===== config.mk =====
export PLATFORM = ihp-sg13g2
export DESIGN_NAME = idecode_pipe
export DESIGN_NICKNAME = d
export VERILOG_FILES = /design/src/rtl/idecode_pipe.sv
export SDC_FILE = /design/constraint.sdc
export NUM_CORES = 1
export LEC_CHECK = 0
export BUFFER_PORTS_ARGS = -buffer_cell sg13g2_buf_2
export CORE_MARGIN = 35
export CORE_UTILIZATION = 62
export CTS_BUF_LIST = sg13g2_buf_16
export DETAILED_ROUTE_END_ITERATION = 7
export HOLD_SLACK_MARGIN = 0.15
export PLACE_DENSITY = 0.88
export SETUP_SLACK_MARGIN = 0.05
export SLEW_MARGIN = 40
export SYNTH_ARGS = -nofsm -noshare
export SYNTH_HDL_FRONTEND = slang
export SYNTH_SLANG_ARGS = --single-unit

===== constraint.sdc =====
create_clock -name clk -period 3.6 [get_ports clk]
set_clock_uncertainty 0.1 [all_clocks]
set_input_delay 0.36 -clock clk [delete_from_list [all_inputs] [get_ports clk]]
set_output_delay 0.36 -clock clk [all_outputs]
set_load 0.02 [all_outputs]

===== src/rtl/idecode_pipe.sv =====
// RV32I (+ optional RV32M) instruction-decode stage with a registered control
// bundle, valid/ready handshake backed by a 2-entry skid buffer, and flush.
module idecode_pipe #(
  parameter int unsigned XLEN     = 32,
  parameter bit          ENABLE_M = 1'b0
) (
  input  logic            clk,
  input  logic            rst,
  input  logic            in_valid,
  output logic            in_ready,
  input  logic [31:0]     in_instr,
  input  logic [XLEN-1:0] in_pc,
  input  logic            flush,
  output logic            out_valid,
  input  logic            out_ready,
  output logic [XLEN-1:0] out_pc,
  output logic [4:0]      out_rd,
  output logic [4:0]      out_rs1,
  output logic [4:0]      out_rs2,
  output logic [XLEN-1:0] out_imm,
  output logic [3:0]      out_alu_op,
  output logic [1:0]      out_alu_a_sel,
  output logic            out_alu_b_sel,
  output logic            out_reg_we,
  output logic [1:0]      out_wb_sel,
  output logic [2:0]      out_ld_cntr,
  output logic [1:0]      out_st_cntr,
  output logic [2:0]      out_branch,
  output logic            out_jal,
  output logic            out_jalr,
  output logic            out_illegal
);

  localparam logic [3:0] ALU_ADD   = 4'b0000;
  localparam logic [3:0] ALU_SUB   = 4'b0001;
  localparam logic [3:0] ALU_AND   = 4'b0010;
  localparam logic [3:0] ALU_OR    = 4'b0011;
  localparam logic [3:0] ALU_XOR   = 4'b0100;
  localparam logic [3:0] ALU_SLL   = 4'b0101;
  localparam logic [3:0] ALU_SRL   = 4'b0110;
  localparam logic [3:0] ALU_SRA   = 4'b0111;
  localparam logic [3:0] ALU_SLT   = 4'b1000;
  localparam logic [3:0] ALU_SLTU  = 4'b1001;
  localparam logic [3:0] ALU_PASSB = 4'b1010;

  localparam logic [6:0] OPC_LOAD   = 7'b0000011;
  localparam logic [6:0] OPC_STORE  = 7'b0100011;
  localparam logic [6:0] OPC_LUI    = 7'b0110111;
  localparam logic [6:0] OPC_AUIPC  = 7'b0010111;
  localparam logic [6:0] OPC_OP     = 7'b0110011;
  localparam logic [6:0] OPC_OPIMM  = 7'b0010011;
  localparam logic [6:0] OPC_BRANCH = 7'b1100011;
  localparam logic [6:0] OPC_JAL    = 7'b1101111;
  localparam logic [6:0] OPC_JALR   = 7'b1100111;

  typedef struct packed {
    logic [XLEN-1:0] pc;
    logic [4:0]      rd;
    logic [4:0]      rs1;
    logic [4:0]      rs2;
    logic [XLEN-1:0] imm;
    logic [3:0]      alu_op;
    logic [1:0]      alu_a_sel;
    logic            alu_b_sel;
    logic            reg_we;
    logic [1:0]      wb_sel;
    logic [2:0]      ld_cntr;
    logic [1:0]      st_cntr;
    logic [2:0]      branch;
    logic            jal;
    logic            jalr;
    logic            illegal;
  } bundle_t;

  function automatic logic [3:0] base_op(input logic [2:0] f3);
    case (f3)
      3'b000:  base_op = ALU_ADD;
      3'b001:  base_op = ALU_SLL;
      3'b010:  base_op = ALU_SLT;
      3'b011:  base_op = ALU_SLTU;
      3'b100:  base_op = ALU_XOR;
      3'b101:  base_op = ALU_SRL;
      3'b110:  base_op = ALU_OR;
      default: base_op = ALU_AND;
    endcase
  endfunction

  logic [6:0]      opcode;
  logic [2:0]      funct3;
  logic [6:0]      funct7;
  logic [XLEN-1:0] imm_i, imm_s, imm_b, imm_u, imm_j, shamt;
  bundle_t         dec;

  assign opcode = in_instr[6:0];
  assign funct3 = in_instr[14:12];
  assign funct7 = in_instr[31:25];
  assign imm_i  = XLEN'($signed(in_instr[31:20]));
  assign imm_s  = XLEN'($signed({in_instr[31:25], in_instr[11:7]}));
  assign imm_b  = XLEN'($signed({in_instr[31], in_instr[7], in_instr[30:25],
                                 in_instr[11:8], 1'b0}));
  assign imm_u  = XLEN'($signed({in_instr[31:12], 12'b0}));
  assign imm_j  = XLEN'($signed({in_instr[31], in_instr[19:12], in_instr[20],
                                 in_instr[30:21], 1'b0}));
  assign shamt  = XLEN'(in_instr[24:20]);

  // Combinational decode of the arriving instruction.
  always_comb begin
    dec     = '0;
    dec.pc  = in_pc;
    dec.rd  = in_instr[11:7];
    dec.rs1 = in_instr[19:15];
    dec.rs2 = in_instr[24:20];
    case (opcode)
      OPC_LOAD: begin
        dec.reg_we    = 1'b1;
        dec.wb_sel    = 2'b01;
        dec.alu_b_sel = 1'b1;
        dec.imm       = imm_i;
        case (funct3)
          3'b010:  dec.ld_cntr = 3'b000;
          3'b001:  dec.ld_cntr = 3'b001;
          3'b000:  dec.ld_cntr = 3'b010;
          3'b101:  dec.ld_cntr = 3'b011;
          3'b100:  dec.ld_cntr = 3'b100;
          default: dec.illegal = 1'b1;
        endcase
      end
      OPC_STORE: begin
        dec.alu_b_sel = 1'b1;
        dec.imm       = imm_s;
        case (funct3)
          3'b010:  dec.st_cntr = 2'b01;
          3'b001:  dec.st_cntr = 2'b10;
          3'b000:  dec.st_cntr = 2'b11;
          default: dec.illegal = 1'b1;
        endcase
      end
      OPC_LUI: begin
        dec.reg_we    = 1'b1;
        dec.alu_op    = ALU_PASSB;
        dec.alu_b_sel = 1'b1;
        dec.imm       = imm_u;
      end
      OPC_AUIPC: begin
        dec.reg_we    = 1'b1;
        dec.alu_a_sel = 2'b01;
        dec.alu_b_sel = 1'b1;
        dec.imm       = imm_u;
      end
      OPC_OP: begin
        dec.reg_we = 1'b1;
        if (funct7 == 7'b0000000) begin
          dec.alu_op = base_op(funct3);
        end else if (funct7 == 7'b0100000 && funct3 == 3'b000) begin
          dec.alu_op = ALU_SUB;
        end else if (funct7 == 7'b0100000 && funct3 == 3'b101) begin
          dec.alu_op = ALU_SRA;
        end else if (funct7 == 7'b0000001 && ENABLE_M) begin
          case (funct3)
            3'b000:  dec.alu_op = 4'b1100;
            3'b001:  dec.alu_op = 4'b1101;
            3'b100:  dec.alu_op = 4'b1110;
            3'b110:  dec.alu_op = 4'b1111;
            default: dec.illegal = 1'b1;
          endcase
        end else begin
          dec.illegal = 1'b1;
        end
      end
      OPC_OPIMM: begin
        dec.reg_we    = 1'b1;
        dec.alu_b_sel = 1'b1;
        dec.imm       = imm_i;
        dec.alu_op    = base_op(funct3);
        if (funct3 == 3'b001) begin
          dec.imm     = shamt;
          dec.illegal = (funct7 != 7'b0000000);
        end else if (funct3 == 3'b101) begin
          dec.imm = shamt;
          if (funct7 == 7'b0100000) dec.alu_op = ALU_SRA;
          else if (funct7 != 7'b0000000) dec.illegal = 1'b1;
        end
      end
      OPC_BRANCH: begin
        dec.alu_op = ALU_SUB;
        dec.imm    = imm_b;
        case (funct3)
          3'b000:  dec.branch = 3'b001;
          3'b001:  dec.branch = 3'b010;
          3'b100:  dec.branch = 3'b011;
          3'b101:  dec.branch = 3'b100;
          3'b110:  dec.branch = 3'b101;
          3'b111:  dec.branch = 3'b110;
          default: dec.illegal = 1'b1;
        endcase
      end
      OPC_JAL: begin
        dec.reg_we = 1'b1;
        dec.wb_sel = 2'b10;
        dec.jal    = 1'b1;
        dec.imm    = imm_j;
      end
      OPC_JALR: begin
        if (funct3 == 3'b000) begin
          dec.reg_we    = 1'b1;
          dec.wb_sel    = 2'b10;
          dec.jalr      = 1'b1;
          dec.alu_b_sel = 1'b1;
          dec.imm       = imm_i;
        end else begin
          dec.illegal = 1'b1;
        end
      end
      default: dec.illegal = 1'b1;
    endcase
    // Illegal instructions must not cause architectural side effects downstream.
    if (dec.illegal) begin
      dec.reg_we  = 1'b0;
      dec.st_cntr = 2'b00;
      dec.branch  = 3'b000;
      dec.jal     = 1'b0;
      dec.jalr    = 1'b0;
    end
  end

  bundle_t main_q, main_d, skid_q, skid_d;
  logic    main_valid_q, main_valid_d;
  logic    skid_valid_q, skid_valid_d;
  logic    in_ready_q, in_ready_d;
  logic    in_xfer, out_xfer;

  assign in_xfer  = in_valid & in_ready_q;
  assign out_xfer = main_valid_q & out_ready;

  // Skid-buffer next state; flush overrides every transfer.
  always_comb begin
    main_d       = main_q;
    skid_d       = skid_q;
    main_valid_d = main_valid_q;
    skid_valid_d = skid_valid_q;
    if (flush) begin
      main_valid_d = 1'b0;
      skid_valid_d = 1'b0;
    end else if (out_xfer) begin
      if (skid_valid_q) begin
        main_d       = skid_q;
        skid_valid_d = 1'b0;
      end else if (in_xfer) begin
        main_d = dec;
      end else begin
        main_valid_d = 1'b0;
      end
    end else if (in_xfer) begin
      if (!main_valid_q) begin
        main_d       = dec;
        main_valid_d = 1'b1;
      end else begin
        skid_d       = dec;
        skid_valid_d = 1'b1;
      end
    end
    in_ready_d = !skid_valid_d;
  end

  always_ff @(posedge clk) begin
    if (rst) begin
      main_q       <= '0;
      skid_q       <= '0;
      main_valid_q <= 1'b0;
      skid_valid_q <= 1'b0;
      in_ready_q   <= 1'b1;
    end else begin
      main_q       <= main_d;
      skid_q       <= skid_d;
      main_valid_q <= main_valid_d;
      skid_valid_q <= skid_valid_d;
      in_ready_q   <= in_ready_d;
    end
  end

  assign in_ready      = in_ready_q;
  assign out_valid     = main_valid_q;
  assign out_pc        = main_q.pc;
  assign out_rd        = main_q.rd;
  assign out_rs1       = main_q.rs1;
  assign out_rs2       = main_q.rs2;
  assign out_imm       = main_q.imm;
  assign out_alu_op    = main_q.alu_op;
  assign out_alu_a_sel = main_q.alu_a_sel;
  assign out_alu_b_sel = main_q.alu_b_sel;
  assign out_reg_we    = main_q.reg_we;
  assign out_wb_sel    = main_q.wb_sel;
  assign out_ld_cntr   = main_q.ld_cntr;
  assign out_st_cntr   = main_q.st_cntr;
  assign out_branch    = main_q.branch;
  assign out_jal       = main_q.jal;
  assign out_jalr      = main_q.jalr;
  assign out_illegal   = main_q.illegal;

endmodule


===== ihp-sg13g2_excerpts/config.mk =====
# Excerpt of ihp-sg13g2/config.mk
# The design's config.mk overrides what is set with ?=.
export DONT_USE_CELLS += \
sg13g2_lgcp_1 \
sg13g2_sighold \
sg13g2_slgcp_1 \
sg13g2_dfrbp_2
export CORE_MARGIN ?= 17.5
export PLACE_DENSITY ?= 0.65
export MIN_ROUTING_LAYER    ?= Metal2
export MAX_ROUTING_LAYER    ?= Metal5

===== ihp-sg13g2_excerpts/tech.lef =====
# Excerpt of ihp-sg13g2/lef/sg13g2_tech.lef
LAYER Metal2
  TYPE ROUTING ;
  DIRECTION VERTICAL ;
  PITCH 0.48 ;
  WIDTH 0.20 ;
END Metal2
LAYER Metal3
  TYPE ROUTING ;
  DIRECTION HORIZONTAL ;
  PITCH 0.42 ;
  WIDTH 0.20 ;
END Metal3
LAYER Metal4
  TYPE ROUTING ;
  DIRECTION VERTICAL ;
  PITCH 0.48 ;
  WIDTH 0.20 ;
END Metal4
LAYER Metal5
  TYPE ROUTING ;
  DIRECTION HORIZONTAL ;
  PITCH 0.42 ;
  WIDTH 0.20 ;
END Metal5
# Excerpt of ihp-sg13g2/lef/sg13g2_stdcell.lef
SITE CoreSite
  CLASS CORE ;
  SIZE 0.48 BY 3.78 ;
END CoreSite

===== ihp-sg13g2_excerpts/setRC.tcl =====
# Excerpt of ihp-sg13g2/setRC.tcl
# Resistance in kohm and capacitance in pF, per um of wire. Final timing uses extracted values instead.
set_layer_rc -layer Metal2 -resistance 2.53519E-03 -capacitance 1.69121E-04
set_layer_rc -layer Metal3 -resistance 1.54329E-03 -capacitance 1.82832E-04
set_layer_rc -layer Metal4 -resistance 6.31424E-04 -capacitance 1.66454E-04
set_layer_rc -layer Metal5 -resistance 6.84051E-04 -capacitance 8.57431E-05
set_wire_rc -signal -resistance 2.07259E-03 -capacitance 1.73072E-04
set_wire_rc -clock -resistance 2.48603E-03 -capacitance 1.44812E-04

===== ihp-sg13g2_excerpts/cells.lib =====
/* Parts of the Liberty data used for synthesis and timing (excerpt, values as in the source).
   Cells: for some kinds of gate, the type with the most instances after synthesis of run 1. It also
   covers part of the worst setup path after layout of run 1. Some of that path's arcs have their
   delay table, in full. Other cells, attributes and tables are omitted. */
/* ihp-sg13g2/lib/sg13g2_stdcell_typ_1p20V_25C.lib */
library (sg13g2_stdcell_typ_1p20V_25C) {
  delay_model : table_lookup;
  capacitive_load_unit (1,pf);
  leakage_power_unit : "1pW";
  time_unit : "1ns";
  voltage_unit : "1V";
  input_threshold_pct_fall : 50;
  input_threshold_pct_rise : 50;
  nom_temperature : 25;
  nom_voltage : 1.2;
  output_threshold_pct_fall : 50;
  output_threshold_pct_rise : 50;
  slew_lower_threshold_pct_fall : 20;
  slew_lower_threshold_pct_rise : 20;
  slew_upper_threshold_pct_fall : 80;
  slew_upper_threshold_pct_rise : 80;
  operating_conditions (sg13g2_stdcell_typ_1p20V_25C) {
    process : 1;
    temperature : 25;
    voltage : 1.2;
  }
  lu_table_template (TIMING_DELAY_7x7ds1) {
    variable_1 : input_net_transition;
    variable_2 : total_output_net_capacitance;
  }
  cell (sg13g2_a21oi_1) {
    area : 9.072;
    cell_leakage_power : 114.477;
    pin (Y) {
      direction : "output";
      function : "!((A1*A2)+B1)";
      max_capacitance : 0.3;
    }
    pin (A1) {
      direction : "input";
      capacitance : 0.00301392;
      rise_capacitance : 0.00298592;
      fall_capacitance : 0.00304192;
    }
    pin (A2) {
      direction : "input";
      capacitance : 0.00304949;
      rise_capacitance : 0.00309582;
      fall_capacitance : 0.00300316;
    }
    pin (B1) {
      direction : "input";
      capacitance : 0.00287829;
      rise_capacitance : 0.0029488;
      fall_capacitance : 0.00280779;
    }
  }
  cell (sg13g2_dfrbpq_1) {
    area : 48.9888;
    cell_leakage_power : 510.516;
    pin (Q) {
      direction : "output";
      function : "IQ";
      max_capacitance : 0.3;
      timing () {
        related_pin : "CLK";
        timing_sense : non_unate;
        timing_type : rising_edge;
        cell_rise (TIMING_DELAY_7x7ds1) {
          index_1 ("0.0186, 0.0966, 0.174, 0.3294, 0.6408, 1.263, 2.5074");
          index_2 ("0.001, 0.0234, 0.039, 0.0648, 0.108, 0.18, 0.3");
          values ( \
            "0.156312, 0.221556, 0.264872, 0.336742, 0.456284, 0.655461, 0.98727", \
            "0.193883, 0.259702, 0.303134, 0.374646, 0.494267, 0.693571, 1.02603", \
            "0.219552, 0.28525, 0.328671, 0.400172, 0.519756, 0.718981, 1.05283", \
            "0.258003, 0.323679, 0.367198, 0.438686, 0.558207, 0.75734, 1.0894", \
            "0.313349, 0.378983, 0.422406, 0.494019, 0.613563, 0.812697, 1.14462", \
            "0.389671, 0.455303, 0.498808, 0.570266, 0.689911, 0.889149, 1.22102", \
            "0.492522, 0.55849, 0.601935, 0.673454, 0.793027, 0.992345, 1.32417" \
          );
        }
      }
    }
    pin (CLK) {
      direction : "input";
      capacitance : 0.00276968;
      rise_capacitance : 0.00296935;
      fall_capacitance : 0.00253673;
    }
    pin (D) {
      direction : "input";
      capacitance : 0.00141962;
      rise_capacitance : 0.00140953;
      fall_capacitance : 0.00142972;
    }
    pin (RESET_B) {
      direction : "input";
      capacitance : 0.00508666;
      rise_capacitance : 0.00509659;
      fall_capacitance : 0.00507838;
    }
    ff (IQ,IQN) {
      clear : "RESET_B'";
      clocked_on : "CLK";
      next_state : "D";
    }
  }
  cell (sg13g2_nand2_1) {
    area : 7.2576;
    cell_leakage_power : 81.2456;
    pin (Y) {
      direction : "output";
      function : "!(A*B)";
      max_capacitance : 0.3;
    }
    pin (A) {
      direction : "input";
      capacitance : 0.00288593;
      rise_capacitance : 0.00292764;
      fall_capacitance : 0.00284422;
    }
    pin (B) {
      direction : "input";
      capacitance : 0.00297812;
      rise_capacitance : 0.00309603;
      fall_capacitance : 0.0028602;
    }
  }
  cell (sg13g2_nand3_1) {
    area : 9.072;
    pin (Y) {
      direction : "output";
      function : "!(A*B*C)";
      max_capacitance : 0.3;
      timing () {
        related_pin : "A";
        timing_sense : negative_unate;
        timing_type : combinational;
        cell_fall (TIMING_DELAY_7x7ds1) {
          index_1 ("0.0186, 0.0966, 0.174, 0.3294, 0.6408, 1.263, 2.5074");
          index_2 ("0.001, 0.0234, 0.039, 0.0648, 0.108, 0.18, 0.3");
          values ( \
            "0.0439296, 0.180243, 0.273306, 0.426913, 0.684112, 1.11264, 1.82685", \
            "0.0694206, 0.217081, 0.310674, 0.464647, 0.722055, 1.15111, 1.86538", \
            "0.0856332, 0.252329, 0.347774, 0.502035, 0.759518, 1.18809, 1.90242", \
            "0.108146, 0.311207, 0.416124, 0.575859, 0.834069, 1.2623, 1.97746", \
            "0.140848, 0.401689, 0.527262, 0.708536, 0.98259, 1.41476, 2.12781", \
            "0.187646, 0.531913, 0.692326, 0.915855, 1.23504, 1.70455, 2.43509", \
            "0.254861, 0.712685, 0.926169, 1.21319, 1.61689, 2.17871, 2.99382" \
          );
        }
      }
    }
    pin (A) {
      direction : "input";
      capacitance : 0.00287977;
      rise_capacitance : 0.00291574;
      fall_capacitance : 0.0028438;
    }
    pin (B) {
      direction : "input";
      capacitance : 0.00300949;
      rise_capacitance : 0.00311491;
      fall_capacitance : 0.00290407;
    }
    pin (C) {
      direction : "input";
      capacitance : 0.00297917;
      rise_capacitance : 0.00310025;
      fall_capacitance : 0.00285809;
    }
  }
  cell (sg13g2_nor2_1) {
    area : 7.2576;
    cell_leakage_power : 82.9235;
    pin (Y) {
      direction : "output";
      function : "!(A+B)";
      max_capacitance : 0.3;
    }
    pin (A) {
      direction : "input";
      capacitance : 0.00304068;
      rise_capacitance : 0.00301218;
      fall_capacitance : 0.00306918;
    }
    pin (B) {
      direction : "input";
      capacitance : 0.00291906;
      rise_capacitance : 0.00299277;
      fall_capacitance : 0.00284534;
    }
  }
  cell (sg13g2_o21ai_1) {
    area : 9.072;
    cell_leakage_power : 126.64;
    pin (Y) {
      direction : "output";
      function : "!((A1+A2)*B1)";
      max_capacitance : 0.3;
    }
    pin (A1) {
      direction : "input";
      capacitance : 0.00337155;
      rise_capacitance : 0.00346418;
      fall_capacitance : 0.00327892;
    }
    pin (A2) {
      direction : "input";
      capacitance : 0.0033406;
      rise_capacitance : 0.00352754;
      fall_capacitance : 0.00315366;
    }
    pin (B1) {
      direction : "input";
      capacitance : 0.00320963;
      rise_capacitance : 0.00329962;
      fall_capacitance : 0.00311964;
    }
  }
}

# Use of the excerpt's cells after synthesis of run 1
# synth_cell_usage
cell,n,total_area_um2
nand2_1,299,2170.0
dfrbpq_1,201,9846.7
a21oi_1,201,1823.5
nor2_1,97,704.0
o21ai_1,56,508.0
nand3_1,24,217.7
other types (35),337,3575.9
all cells,1215,18845.9

# Cell delays on the worst setup path of the routed design of run 1
# Loads are pin plus wire capacitance. Wire resistance can move a delay away from a plain table lookup.
# layout_launch
kind,register -> register
launch_clock_arrival_ns,0.2476
# layout_arcs
cell,pins,edges,input_wire_delay_ns,input_transition_ns,fanout,output_load_pF,arc_delay_ns,out_arrival_ns
dfrbpq_1,CLK->Q,rise->rise,0.0000,0.0244,8,0.0347,0.2553,0.5028
nand3_1,A->Y,rise->fall,0.0007,0.1458,3,0.0107,0.1488,0.6524
nor3_1,C->Y,fall->rise,0.0001,0.1244,6,0.0378,0.4217,1.0742
buf_2,A->X,rise->rise,0.0010,0.4910,8,0.0381,0.2436,1.3187
buf_1,A->X,rise->rise,0.0012,0.0973,8,0.0467,0.2134,1.5334
buf_1,A->X,rise->rise,0.0018,0.1949,8,0.0391,0.2185,1.7537
nand2_1,B->Y,rise->fall,0.0004,0.1650,1,0.0082,0.1112,1.8652
a21oi_1,A1->Y,fall->rise,0.0001,0.0725,1,0.0034,0.0790,1.9444
# layout_capture
t_arrival_ns,1.9444
required_ns,3.6166
slack_ns,1.6722

==> metrics.csv, run 1 <==
stage,metric,value,unit
grt,track_usage,9.23,%
critical_path,path_class,register to register,
power,pwr_density_cell,236,mW/mm2
drt,post_drt_wl_per_cell,26.0,um
critical_path,cp_data_arrival_time,1.94,ns
clock_network,cts_tree,done,
grt,grt_pass1_wl,64300,um
sta,max_slew.worst_pin.slew,0.616,ns
synth,avgSynthCellArea,15.5,um2
floorplanning,ios,171,
final_layout,antenna_cells,0,
synth,synth_seq_area_share,52.2,%
final_layout,design_area,0.0231,mm2
floorplanning,die_w,244,um
placed_design,place_inst,1602,
critical_path,critPathSlowestCell,nor3_1,
final_layout,area.growth.synth_to_final,22.5,%
synth,ys_types,41,
synth,synth_area_leader_cell,dfrbpq_1,
placed_design,gp_congestion,0.545,
placed_design,hpwlAfterDp,34200,um
floorplanning,nWellTaps,0,
critical_path,cp.required,3.62,ns
power,ir_drop,9.27,mV
final_layout,drive_gt1_share,13.7,%
sta,fin_worst_hold_slack,0.182,ns
synth,postSynthCellCount,1215,
sta,rsz0062_at_grt,false,
floorplanning,chipHeight,244,um
floorplanning,dieArea,0.0597,mm2
sta,period_share,53.6,%
synth,synth_area_leaders,"dfrbpq_1 52%, nand2_1 12%, a21oi_1 9.7%",
clock_network,cts_resized,0,
clock_network,clockBufferDepth,3,
sta,drv_fanout,0,
drt,drtAntennaViolNets,0,
clock_network,numCtsBuffers,31,
drt,drt_drc_violations_left,0,
synth,ys_ff_latch,201,
power,p_leak,553,nW
synth,netlist_area,0.0188,mm2
floorplanning,core-area,0.0296,mm2
critical_path,critPathMostFrequentCell,buf_1,
clock_network,holdBufCountCts,0,
synth,synth_top_area_share,52.2,%
grt,antenna_found_initial,0,
synth,yosysWarnings,1,
sta,setup_viol,0,
critical_path,critPathLaunchType,register,
floorplanning,start_util,63.6,%
sta,hold_violations,0,
critical_path,rr_startpoint,out_valid$_SDFFE_PP0P_,
drt,first_pass_iters,4,
min_path,hp-class,register to register,
critical_path,startpoint,out_valid$_SDFFE_PP0P_,
final_layout,num-fill-cells,1241,
placed_design,placed_area,0.0215,mm2
clock_network,cts_sinks,201,
drt,num_vias,9396,
outcome,status,completed,
power,p_total,0.00544,W
drt,detail_route.wirelength,42500,um
critical_path,worst-path-max-fanout,8,
grt,overflow,0,
clock_network,htree_levels,2,
critical_path,cp-end-kind,register,
floorplanning,core.rowCount,45,
sta,timing.fmax,0.519,GHz
final_layout,finalNetCount,1704,
flow_run,maxCapViolations,0,
clock_network,postCtsSetupBuffers,0,
sta,min_period,1.93,ns
sta,max_slew_margin,75.4,%
min_path,min-delay-start,out_imm[17]$_SDFFE_PP0P_,
drt,drt_iter0_drc,582,
grt,grt_pass1_vias,9419,
grt,grt_max_degree,9,
clock_network,root_buffer,buf_16,
placed_design,io_buffers,169,
sta,slew_violations,0,
critical_path,critPathMaxStageDelay,0.42,ns
final_layout,final_cells,1637,
clock_network,path_clk_slew,0.02,ns
critical_path,worstPathCellList,nand3_1 > nor3_1 > buf_2 > buf_1 > buf_1 > nand2_1 > a21oi_1,
sta,fin_setup_tns,0,ns
clock_network,insertion_delay,0.25,ns
drt,vias_per_cell,5.74,
[through the flow]
| stage | utilization [%] | setup WS, ns |
|---|---|---|
| finish | 77.9 | 1.67 |
| global route | 77.9 | 1.48 |
| CTS | 77.9 | 1.70 |
| detailed placement | 72.7 | 1.56 |
| global placement | 72.7 | 1.61 |
| floorplan | - | 2.13 |
[layout make-up]
cell class | instances | area [um2] | area share (%)
Clock buffer | 34 | 1540 | 6.68
Inverter | 57 | 312 | 1.35
Multi-Input combinational cell | 841 | 7420 | 32.1
Tie cell | 202 | 1470 | 6.35
Clock inverter | 1 | 5.44 | 0.0236
Timing Repair Buffer | 301 | 2490 | 10.8
Sequential cell | 201 | 9850 | 42.6
[metal layers]
layer   track usage [%]  vias up  routed length, um
Metal5                0        -                 36
Metal4            0.314        2               1970
Metal3             13.9      311              17800
Metal2             23.7     4230              22700
Metal1                -     4853                  -
[cell families (layout without fill, tap and decap cells)]
logic type      count (synthesis)  count (layout)  share of synthesized area, %
buf+inv                       171             393                          8.30
other cells                     2             202                        0.0770
simple gates                  522             522                          22.3
flops                         201             201                          52.2
compound gates                312             312                          16.4
xor+xnor                        2               2                         0.154
mux                             5               5                         0.481
[synthesized netlist by cell type, drive strengths merged]
cell type,instances
tiehi,1
nand3,24
nor2,100
nand2b,8
a221oi,44
xnor2,1
and2,5
or3,4
a21oi,202
and4,1
mux2,5
nand4,7
a22oi,7
or2,6
nor4,7
inv,57
nor2b,23
or4,2
buf,114
and3,3
nand2,299
tielo,1
nand3b,2
a21o,3
o21ai,56
nor3,31
xor2,1
dfrbpq,201
[path summary, 6_finish.rpt]
kind / slack, ns / cells after the start / endpoint
worst max-delay path: 1.67 / 7 / skid_q[89]$_SDFFE_PP0P_
worst min-delay path: 0.18 / 2 / out_imm[17]$_SDFFE_PP0P_
worst max register to register: 1.67 / 7 / skid_q[89]$_SDFFE_PP0P_
worst min register to register: 0.18 / 2 / out_imm[17]$_SDFFE_PP0P_
[placed cells by master (no fill, tap or decap), drive strengths merged]
master	Yosys	final
mux2	5	5
and4	1	1
tiehi	1	201
nor2	100	100
nor4	7	7
o21ai	56	56
nand3b	2	2
xnor2	1	1
a21o	3	3
or2	6	6
a21oi	202	202
nor2b	23	23
or4	2	2
nand2	299	299
inv	57	58
and2	5	5
and3	3	3
nor3	31	31
nand4	7	7
nand2b	8	8
dfrbpq	201	201
a221oi	44	44
xor2	1	1
nand3	24	24
buf	114	335
a22oi	7	7
or3	4	4
tielo	1	1
[worst max-delay path: cells and delay by family (launching register included)]
family	cells	cell delay, ns
and+or+nand+nor	3	0.68
AOI/OAI and AO/OA	1	0.08
buffers and inverters	3	0.67
DFF	1	0.26
[flip-flops by register name, summed over array words and instances (netlist names), 2 cells and up]
name and cells:
out_alu_op 4, out_branch 3, out_imm 32, out_ld_cntr 3, out_pc 32, out_rd 5
out_rs1 5, out_rs2 5, out_st_cntr 2, out_wb_sel 2, skid_q 99
[where the power goes]
| group | switching, W | internal (W) |
|---|---|---|
| Sequential | 0.0000180 | 0.00309 |
| Clock | 0.000660 | 0.00137 |
| Combinational | 0.000200 | 0.0000977 |
(Power assumes the default switching activity.)
==> run 2, diff against run 1 <==
--- a/config.mk
+++ b/config.mk
@@ -7,11 +7,11 @@
 export LEC_CHECK = 0
 export BUFFER_PORTS_ARGS = -buffer_cell sg13g2_buf_2
 export CORE_MARGIN = 35
-export CORE_UTILIZATION = 62
+export CORE_UTILIZATION = 57
 export CTS_BUF_LIST = sg13g2_buf_16
 export DETAILED_ROUTE_END_ITERATION = 7
 export HOLD_SLACK_MARGIN = 0.15
-export PLACE_DENSITY = 0.88
+export PLACE_DENSITY = 0.82
 export SETUP_SLACK_MARGIN = 0.05
 export SLEW_MARGIN = 40
 export SYNTH_ARGS = -nofsm -noshare
==> constraint.sdc (replaced) <==
create_clock -name clk -period 2 [get_ports clk]
set_clock_uncertainty 0.1 [all_clocks]
set_input_delay 0.2 -clock clk [delete_from_list [all_inputs] [get_ports clk]]
set_output_delay 0.2 -clock clk [all_outputs]
set_load 0.02 [all_outputs]
==> metrics.csv, run 2 (synthesized netlist as in run 1, its figures left out) <==
stage,metric,value,unit,change
outcome,status,completed,,
critical_path,startpoint,in_instr[5],,
clock_network,htree_levels,2,,unchanged
final_layout,largest_reg_flops,99,,unchanged
clock_network,path_clk_slew,0.03,ns,about the same
drt,post_drt_wl_per_cell,26.9,um,+3.5%
sta,min_period,1.86,ns,
sta,setup_viol,0,,unchanged
power,ir_drop,6.34,mV,-32%
critical_path,cp.required,1.99,ns,-1.63 ns
floorplanning,dieArea,0.0634,mm2,+6.2%
placed_design,gp_congestion,0.540,,-0.94%
placed_design,placed_area,0.0217,mm2,+0.67%
grt,grt_pass1_vias,9969,,+5.8%
final_layout,top_register,skid_q,,
grt,track_usage,9.39,%,+0.16 points
grt,antenna_found_initial,0,,unchanged
floorplanning,core.rowCount,47,,+4.4%
clock_network,insertion_delay,0.25,ns,about the same
flow_run,maxCapViolations,0,,unchanged
drt,drt_iter0_drc,772,,+33%
sta,hold_violations,0,,unchanged
clock_network,root_buffer,buf_16,,
final_layout,finalNetCount,1784,,+4.7%
drt,detail_route.wirelength,46100,um,+8.5%
min_path,hp-class,register to register,,
critical_path,path_class,input pin to register,,
sta,max_slew_margin,82.2,%,+6.7 points
drt,drt_drc_violations_left,0,,unchanged
final_layout,design_area,0.0243,mm2,+5.3%
clock_network,numCtsBuffers,31,,unchanged
floorplanning,ios,171,,unchanged
power,pwr_density_cell,409,mW/mm2,+73%
drt,first_pass_iters,5,,+1
drt,drtAntennaViolNets,0,,unchanged
power,p_leak,655,nW,+18%
final_layout,final_cell_mix,"299 x nand2_1, 201 x a21oi_1, 201 x dfrbpq_1, 201 x tiehi, 180 x buf_2",,
critical_path,rr_startpoint,out_valid$_SDFFE_PP0P_,,
drt,vias_per_cell,5.80,,+1.1%
grt,grt_pass1_wl,69700,um,+8.3%
placed_design,hpwlAfterDp,34700,um,+1.6%
final_layout,final_common_cell,nand2_1,,
floorplanning,chipHeight,252,um,+3.1%
final_layout,antenna_cells,0,,unchanged
floorplanning,die_w,252,um,+3.1%
grt,grt_max_degree,9,,unchanged
sta,slew_violations,0,,unchanged
final_layout,drive_gt1_share,13.9,%,+0.17 points
floorplanning,nWellTaps,0,,unchanged
final_layout,area.growth.synth_to_final,28.9,%,
clock_network,cts_sinks,201,,unchanged
critical_path,cp_data_arrival_time,1.85,ns,-0.09 ns
min_path,min-delay-start,out_imm[14]$_SDFFE_PP0P_,,
sta,rsz0062_at_grt,false,,
clock_network,cts_resized,0,,unchanged
sta,timing.fmax,0.537,GHz,
critical_path,cp-end-kind,register,,
grt,overflow,0,,unchanged
floorplanning,core-area,0.0322,mm2,+8.8%
drt,num_vias,9966,,+6.1%
clock_network,clockBufferDepth,3,,unchanged
sta,max_slew.worst_pin.slew,0.447,ns,-0.169 ns
critical_path,critPathLaunchType,input pin,,
sta,drv_fanout,0,,unchanged
sta,period_share,93.2,%,
critical_path,worst-path-max-fanout,8,,unchanged
sta,fin_setup_tns,0,ns,unchanged
power,p_total,0.00993,W,+82%
clock_network,cts_tree,done,,
floorplanning,start_util,58.5,%,-5.1 points
placed_design,io_buffers,169,,unchanged
final_layout,fin_util,75.4,%,-2.5 points
run 2: changes by cell type in the layout (fill, tap and decap cells not counted):
| cell | previous run | this run |
|---|---|---|
| buf_8 | 0 | 1 |
| buf_1 | 130 | 133 |
| buf_4 | 0 | 4 |
| buf_2 | 171 | 180 |
| dlygate4sd3_1 | 0 | 63 |
run 2: routing by layer:
layer / share of wire (%) / wire length (um) / vias to the layer above / GRT usage, %
Metal1: - / - / 5020 / -
Metal5: 0.046 / 21 / - / 0
Metal3: 41 / 18800 / 377 / 13.7
Metal4: 5.4 / 2500 / 8 / 0.158
Metal2: 54 / 24800 / 4561 / 24.9
run 2: critical path: stages:
cell           delay [ns]
dlygate4sd3_1        0.37
buf_2                0.12
nand3b_1             0.24
nor2_2               0.19
a22oi_1              0.18
nor3_2               0.12
nor2_2               0.08
buf_1                0.16
a221oi_1             0.18
run 2: cell type report:
type                    instances  area (um2)
clock buffers                  34        1540
clock inverters                 1        5.44
fillers                      1406        7930
inverters                      57         312
multi-input cells             841        7420
flip-flops and latches        201        9850
tie cells                     202        1470
repair buffers                381        3710
run 2: stage by stage:
| stage | cells | hold WS (ns) | worst slack (ns) |
|---|---|---|---|
| 2_1_floorplan | 1415 | 0.174 | 0.691 |
| 3_3_place_gp | 1616 | 0.176 | 0.328 |
| 3_5_place_dp | 1616 | 0.177 | 0.276 |
| 4_1_cts | 1714 | 0.184 | 0.148 |
| 5_1_grt | 1717 | 0.197 | 0.0680 |
| 6_report | 1717 | 0.184 | 0.136 |
run 2: final timing paths:
check        slack (ns)  cells after the start                       end
max reg2reg        0.32                      8   out_pc[13]$_SDFFE_PP0P_
max                0.14                      9  out_imm[25]$_SDFFE_PP0P_
min reg2reg        0.18                      2  out_imm[14]$_SDFFE_PP0P_
min                0.18                      2  out_imm[14]$_SDFFE_PP0P_
run 2: what timing repair did:
action | CTS | global route
endpoints found under the hold margin | 123 | 0
setup buffers | 0 | 3
endpoints found under the setup margin | 0 | 15
hold buffers | 63 | 0
run 2: power breakdown:
part	total, W	switching, W	internal [W]
Combinational	0.000635	0.000387	0.000248
Clock	0.00369	0.00122	0.00247
Sequential	0.00560	0.0000340	0.00557
